--- src/rtl/pulse_train_generator_if.sv ---
// Command and status bundle for pulse_train_generator.
// The optional abort line exists only when PULSE_TRAIN_ABORT_EN is defined.
interface pulse_train_generator_if #(
  parameter int CNT_W = 8,
  parameter int NUM_W = 8
);
  logic             start;
  logic [CNT_W-1:0] high_cycles;
  logic [CNT_W-1:0] low_cycles;
  logic [NUM_W-1:0] num_pulses;
  logic             pulse_out;
  logic             busy;
  logic             done;
  logic [NUM_W-1:0] pulses_sent;
`ifdef PULSE_TRAIN_ABORT_EN
  logic             abort;

  modport master (
    output start, high_cycles, low_cycles, num_pulses, abort,
    input  pulse_out, busy, done, pulses_sent
  );
  modport slave (
    input  start, high_cycles, low_cycles, num_pulses, abort,
    output pulse_out, busy, done, pulses_sent
  );
`else
  modport master (
    output start, high_cycles, low_cycles, num_pulses,
    input  pulse_out, busy, done, pulses_sent
  );
  modport slave (
    input  start, high_cycles, low_cycles, num_pulses,
    output pulse_out, busy, done, pulses_sent
  );
`endif
endinterface

--- src/rtl/pulse_train_generator.sv ---
// Emits N pulses of H high / L low cycles after a start strobe, then a one-cycle done.
// Define PULSE_TRAIN_ABORT_EN to add an abort input that cancels a running train.
module pulse_train_generator #(
  parameter int CNT_W = 8,
  parameter int NUM_W = 8
) (
  input  logic                    clk,
  input  logic                    reset,
  pulse_train_generator_if.slave  bus
);

  typedef enum logic [1:0] {IDLE, HIGH, LOW} state_t;

  state_t           state_q, state_d;
  logic [CNT_W-1:0] phaseCnt_q, phaseCnt_d;
  logic [CNT_W-1:0] highLen_q, highLen_d;
  logic [CNT_W-1:0] lowLen_q, lowLen_d;
  logic [NUM_W-1:0] numPulses_q, numPulses_d;
  logic [NUM_W-1:0] pulsesSent_q, pulsesSent_d;
  logic             done_q, done_d;

  // Phase counters count down to zero; a zero length behaves as one cycle.
  function automatic logic [CNT_W-1:0] phaseLoad(input logic [CNT_W-1:0] len);
    return (len == '0) ? '0 : len - 1'b1;
  endfunction

  always_comb begin
    state_d      = state_q;
    phaseCnt_d   = phaseCnt_q;
    highLen_d    = highLen_q;
    lowLen_d     = lowLen_q;
    numPulses_d  = numPulses_q;
    pulsesSent_d = pulsesSent_q;
    done_d       = 1'b0;

    case (state_q)
      IDLE: begin
        if (bus.start) begin
          highLen_d    = bus.high_cycles;
          lowLen_d     = bus.low_cycles;
          numPulses_d  = bus.num_pulses;
          pulsesSent_d = '0;
          if (bus.num_pulses != '0) begin
            state_d    = HIGH;
            phaseCnt_d = phaseLoad(bus.high_cycles);
          end else begin
            done_d = 1'b1;
          end
        end
      end
      HIGH: begin
        if (phaseCnt_q == '0) begin
          pulsesSent_d = pulsesSent_q + 1'b1;
          if (pulsesSent_d == numPulses_q) begin
            state_d = IDLE;
            done_d  = 1'b1;
          end else begin
            state_d    = LOW;
            phaseCnt_d = phaseLoad(lowLen_q);
          end
        end else begin
          phaseCnt_d = phaseCnt_q - 1'b1;
        end
      end
      LOW: begin
        if (phaseCnt_q == '0) begin
          state_d    = HIGH;
          phaseCnt_d = phaseLoad(highLen_q);
        end else begin
          phaseCnt_d = phaseCnt_q - 1'b1;
        end
      end
      default: state_d = IDLE;
    endcase

`ifdef PULSE_TRAIN_ABORT_EN
    // Abort cancels silently and keeps the count of pulses already finished.
    if (bus.abort && state_q != IDLE) begin
      state_d      = IDLE;
      done_d       = 1'b0;
      pulsesSent_d = pulsesSent_q;
    end
`endif
  end

  always_ff @(posedge clk) begin
    if (reset) begin
      state_q      <= IDLE;
      phaseCnt_q   <= '0;
      highLen_q    <= '0;
      lowLen_q     <= '0;
      numPulses_q  <= '0;
      pulsesSent_q <= '0;
      done_q       <= 1'b0;
    end else begin
      state_q      <= state_d;
      phaseCnt_q   <= phaseCnt_d;
      highLen_q    <= highLen_d;
      lowLen_q     <= lowLen_d;
      numPulses_q  <= numPulses_d;
      pulsesSent_q <= pulsesSent_d;
      done_q       <= done_d;
    end
  end

  assign bus.pulse_out   = (state_q == HIGH);
  assign bus.busy        = (state_q != IDLE);
  assign bus.done        = done_q;
  assign bus.pulses_sent = pulsesSent_q;

endmodule

--- src/flat_wrapper.sv ---
// flat-port wrapper written by rule: the top's interface ports become plain ports
module pulse_train_generator_flat 
#(
  parameter int CNT_W = 8,
  parameter int NUM_W = 8
)
  (clk, reset, bus_start, bus_high_cycles, bus_low_cycles, bus_num_pulses, bus_pulse_out, bus_busy, bus_done, bus_pulses_sent);
  pulse_train_generator_if #(.CNT_W(CNT_W), .NUM_W(NUM_W)) bus_i ();
  input  logic clk;
  input  logic reset;
  input wire logic [$bits(bus_i.start)-1:0] bus_start;
  input wire logic [$bits(bus_i.high_cycles)-1:0] bus_high_cycles;
  input wire logic [$bits(bus_i.low_cycles)-1:0] bus_low_cycles;
  input wire logic [$bits(bus_i.num_pulses)-1:0] bus_num_pulses;
  output wire logic [$bits(bus_i.pulse_out)-1:0] bus_pulse_out;
  output wire logic [$bits(bus_i.busy)-1:0] bus_busy;
  output wire logic [$bits(bus_i.done)-1:0] bus_done;
  output wire logic [$bits(bus_i.pulses_sent)-1:0] bus_pulses_sent;
  assign bus_i.start = bus_start;
  assign bus_i.high_cycles = bus_high_cycles;
  assign bus_i.low_cycles = bus_low_cycles;
  assign bus_i.num_pulses = bus_num_pulses;
  assign bus_pulse_out = bus_i.pulse_out;
  assign bus_busy = bus_i.busy;
  assign bus_done = bus_i.done;
  assign bus_pulses_sent = bus_i.pulses_sent;
  pulse_train_generator #(.CNT_W(CNT_W), .NUM_W(NUM_W)) u_core (.clk(clk), .reset(reset), .bus(bus_i));
endmodule
--- config.mk ---
export PLATFORM = asap7
export DESIGN_NAME = pulse_train_generator_flat
export DESIGN_NICKNAME = d
export VERILOG_FILES = /design/src/rtl/pulse_train_generator_if.sv /design/src/rtl/pulse_train_generator.sv /design/src/flat_wrapper.sv
export SDC_FILE = /design/constraint.sdc
export NUM_CORES = 1
export LEC_CHECK = 0
export ABC_AREA = 1
export BUFFER_PORTS_ARGS = -buffer_cell BUFx2_ASAP7_75t_R
export CAP_MARGIN = 25
export CELL_PAD_IN_SITES_DETAIL_PLACEMENT = 1
export CELL_PAD_IN_SITES_GLOBAL_PLACEMENT = 1
export CORE_UTILIZATION = 43
export CORNER = WC
export CTS_CLUSTER_DIAMETER = 15
export DETAILED_ROUTE_END_ITERATION = 12
export MAX_ROUTING_LAYER = M5
export PLACE_DENSITY_LB_ADDON = 0.1
export SETUP_SLACK_MARGIN = 40.0
export SLEW_MARGIN = 20
export SYNTH_ARGS = -nofsm -noshare
export SYNTH_HDL_FRONTEND = slang
export SYNTH_SLANG_ARGS = --single-unit
--- constraint.sdc ---
# times in ps, capacitances in fF
create_clock -name clk -period 440 [get_ports clk]
set_clock_uncertainty 5 [all_clocks]
set_input_delay 66 -clock clk [delete_from_list [all_inputs] [get_ports clk]]
set_output_delay 66 -clock clk [all_outputs]
set_load 10 [all_outputs]
==> metrics.yaml <==
status:
  violations: "negative setup slack"
  status: "finished with violations"
synthesis:
  synth_warnings: 1
  synth.avg_cell_area_um2: 0.121
  ys_types: 29
  seq_area_frac_synth: 0.246
  synth-main-ff-cell: "DFFHQNx1"
  synth_compound_area_frac: 0.303
  ys_ff_latch: 43
  async_reset_ff_frac: 0
  synth_fa_ha_area_frac: 0
  synth_comb_area_leader: "simple AND/OR/NAND/NOR gates"
  synthSimpleGateAreaFrac: 0.303
  synth_area_um2: 51.1
  netlist_instances: 423
  synth_nets: 450
  synthXorXnorAreaFrac: 0.0474
timing:
  rsz0062_at_grt: "true"
  setup_violations: 10
  max_freq_mhz: 2080
  layout_setup_ws_ps: -41.9
  slew_violations: 0
  fin_crit_sh: 1.10
  period_minus_slack_ps: 482
  relSlewSlack: 0.451
  worst_pin_slew_ps: 176
  hold_viol: 0
grt:
  grt_pass1_wl_um: 1730
  grt_max_degree: 29
  gr-total-overflow: 0
  grt_usage: 0.106
  grt_pass1_vias: 3731
final_layout:
  syn_to_final_growth_pct: 21.6
  diodes: 0
  final_area_um2: 62.1
  layout-drive-gt1-share: 0.456
  layout_common_cells: "BUFx2 (87), INVx1 (44), DFFHQNx1 (43)"
  num-nets-final: 550
  final_common_cell: "BUFx2"
place:
  place_congestion: 0.626
  dpl-instance-area_um2: 58.8
  io_buffers: 37
  hpwl_um: 871
route:
  drt-pass1-iter-count: 4
  via_per_inst: 6.17
  wl_per_cell_um: 1.75
  drt-initial-drc-count: 43
  m3_length_um: 500
  wl_m4_um: 39
  drc: 0
  wirelength_um: 1050
  highest_layer: "M5"
  m2_length_um: 490
  vias: 3727
  final_antenna_net_count: 0
clock_tree:
  clock-root-buffer: "BUFx4"
  clkTransAtPathRegs_ps: 42
  clock_latency_ps: 85
  clockBufferDepth: 2
  cts_buffers: 5
  cts_sinks: 43
  htree_num_levels: 2
  cts_tree: "done"
critical_path:
  cp-end-kind: "flop"
  critPathKind: "reg -> reg"
  worstPathRequired_ps: 494
  crit_path_start_kind: "flop"
  crit_arrival_ps: 536
  crit_fanout: 8
min_path:
  hold_path.class: "in -> reg"
die:
  ioPinCount: 38
  start_util: 0.436
  rows: 40
  die_h_um: 12.9
  die_w_um: 12.9
  core_area_um2: 117
  die-area_um2: 166
run:
  max_cap_violations: 0
power:
  power.total_w: 0.000754
  vdd_drop_max_mv: 7.19
  p_leak_nw: 738
  p_per_area_nw_per_um2: 12100
-- path summary, 6_finish.rpt --
path | from | cells after the start | slack (ps) | endpoint
worst max-delay path | u_core.bus.pulses_sent[0] | 11 | -42 | u_core.phaseCnt_q[7]
worst min-delay path | bus_low_cycles[4] | 2 | 6 | u_core.lowLen_q[4]
worst max register to register | u_core.bus.pulses_sent[0] | 11 | -42 | u_core.phaseCnt_q[7]
worst min register to register | u_core.highLen_q[6] | 1 | 84 | u_core.highLen_q[6]
-- worst max-delay path, cell delays in order, from the launching register on --
cell	delay, ps
DFFHQNx1	102
NOR2x2	47
BUFx3	41
AOI21x1	20
BUFx3	34
OAI21x1	24
NAND2x2	22
NAND3x1	31
NOR2x2	27
NAND3x2	53
NAND3x1	28
AOI21x1	20
-- cell type report --
class                      instances  area (um2)
fill                             870        55.1
multi-input combinational        296        33.7
sequential                        43        12.5
timing repair buffer             115        9.43
inverter                          62        3.05
tap                               80        2.33
clock buffer                       6       0.948
clock inverter                     2       0.146
-- registers in the layout, summed over array words and instances (netlist names) --
name	flops
u_core.bus.pulses_sent	8
u_core.phaseCnt_q	8
u_core.lowLen_q	8
u_core.bus.done	1
u_core.numPulses_q	8
u_core.highLen_q	8
u_core.state_q	2
-- kinds of logic (layout without fill, tap and decap cells) --
kind of cell,after synthesis,count (layout)
compound gates,141,141
simple gates,140,140
buf+inv,84,185
flops,43,43
xor+xnor,15,15
-- power breakdown --
group	total [W]	switching (W)	internal, W
Combinational	0.000521	0.000294	0.000227
Sequential	0.000165	0.0000231	0.000141
Clock	0.0000684	0.0000329	0.0000355
-- routing by layer --
layer,vias up,GRT usage
M1,1581,-
M2,2020,0.201
M3,98,0.161
M4,28,0.0152
M5,0,0.0164
M6,0,-
M7,-,-
-- repair_timing --
action,4_1_cts,5_1_grt
endpoints found under the setup margin,24,24
pin swaps,18,11
endpoints found under the hold margin,0,1
setup buffers,8,8
gates resized for setup,17,23
hold buffers,0,1
-- through the flow --
stage          hold slack [ps]  TNS, ps   util  worst slack [ps]  cells
3_5_place_dp              84.3     -370  0.501             -44.7    579
6_report                  6.06     -371  0.530             -41.9    604
2_1_floorplan             78.1     -366      -             -33.9    423
5_1_grt                  0.633     -603  0.530             -66.1    604
4_1_cts                   4.41     -433  0.518             -46.7    595
3_3_place_gp              84.1     -259  0.501             -30.7    579
-- cells in the mapped netlist, types with 3 or more instances --
library cell | count | area [um2]
OA21x2 | 38 | 3.88
AOI21x1 | 34 | 3.97
AND2x2 | 18 | 1.57
AO21x1 | 20 | 1.75
INVx1 | 53 | 2.32
OA211x2 | 9 | 1.05
AND3x1 | 10 | 0.875
NOR2x2 | 4 | 0.583
BUFx2 | 17 | 1.24
XNOR2x2 | 4 | 0.642
NOR2x1 | 30 | 2.62
NAND3x1 | 19 | 3.05
OAI21x1 | 35 | 4.08
NAND2x2 | 7 | 1.02
BUFx12f | 3 | 0.787
XOR2x2 | 10 | 1.60
NOR3x1 | 8 | 1.28
NAND2x1 | 38 | 3.32
INVx2 | 9 | 0.525
DFFHQNx1 | 43 | 12.5
Power figures use the tool's default switching activity.
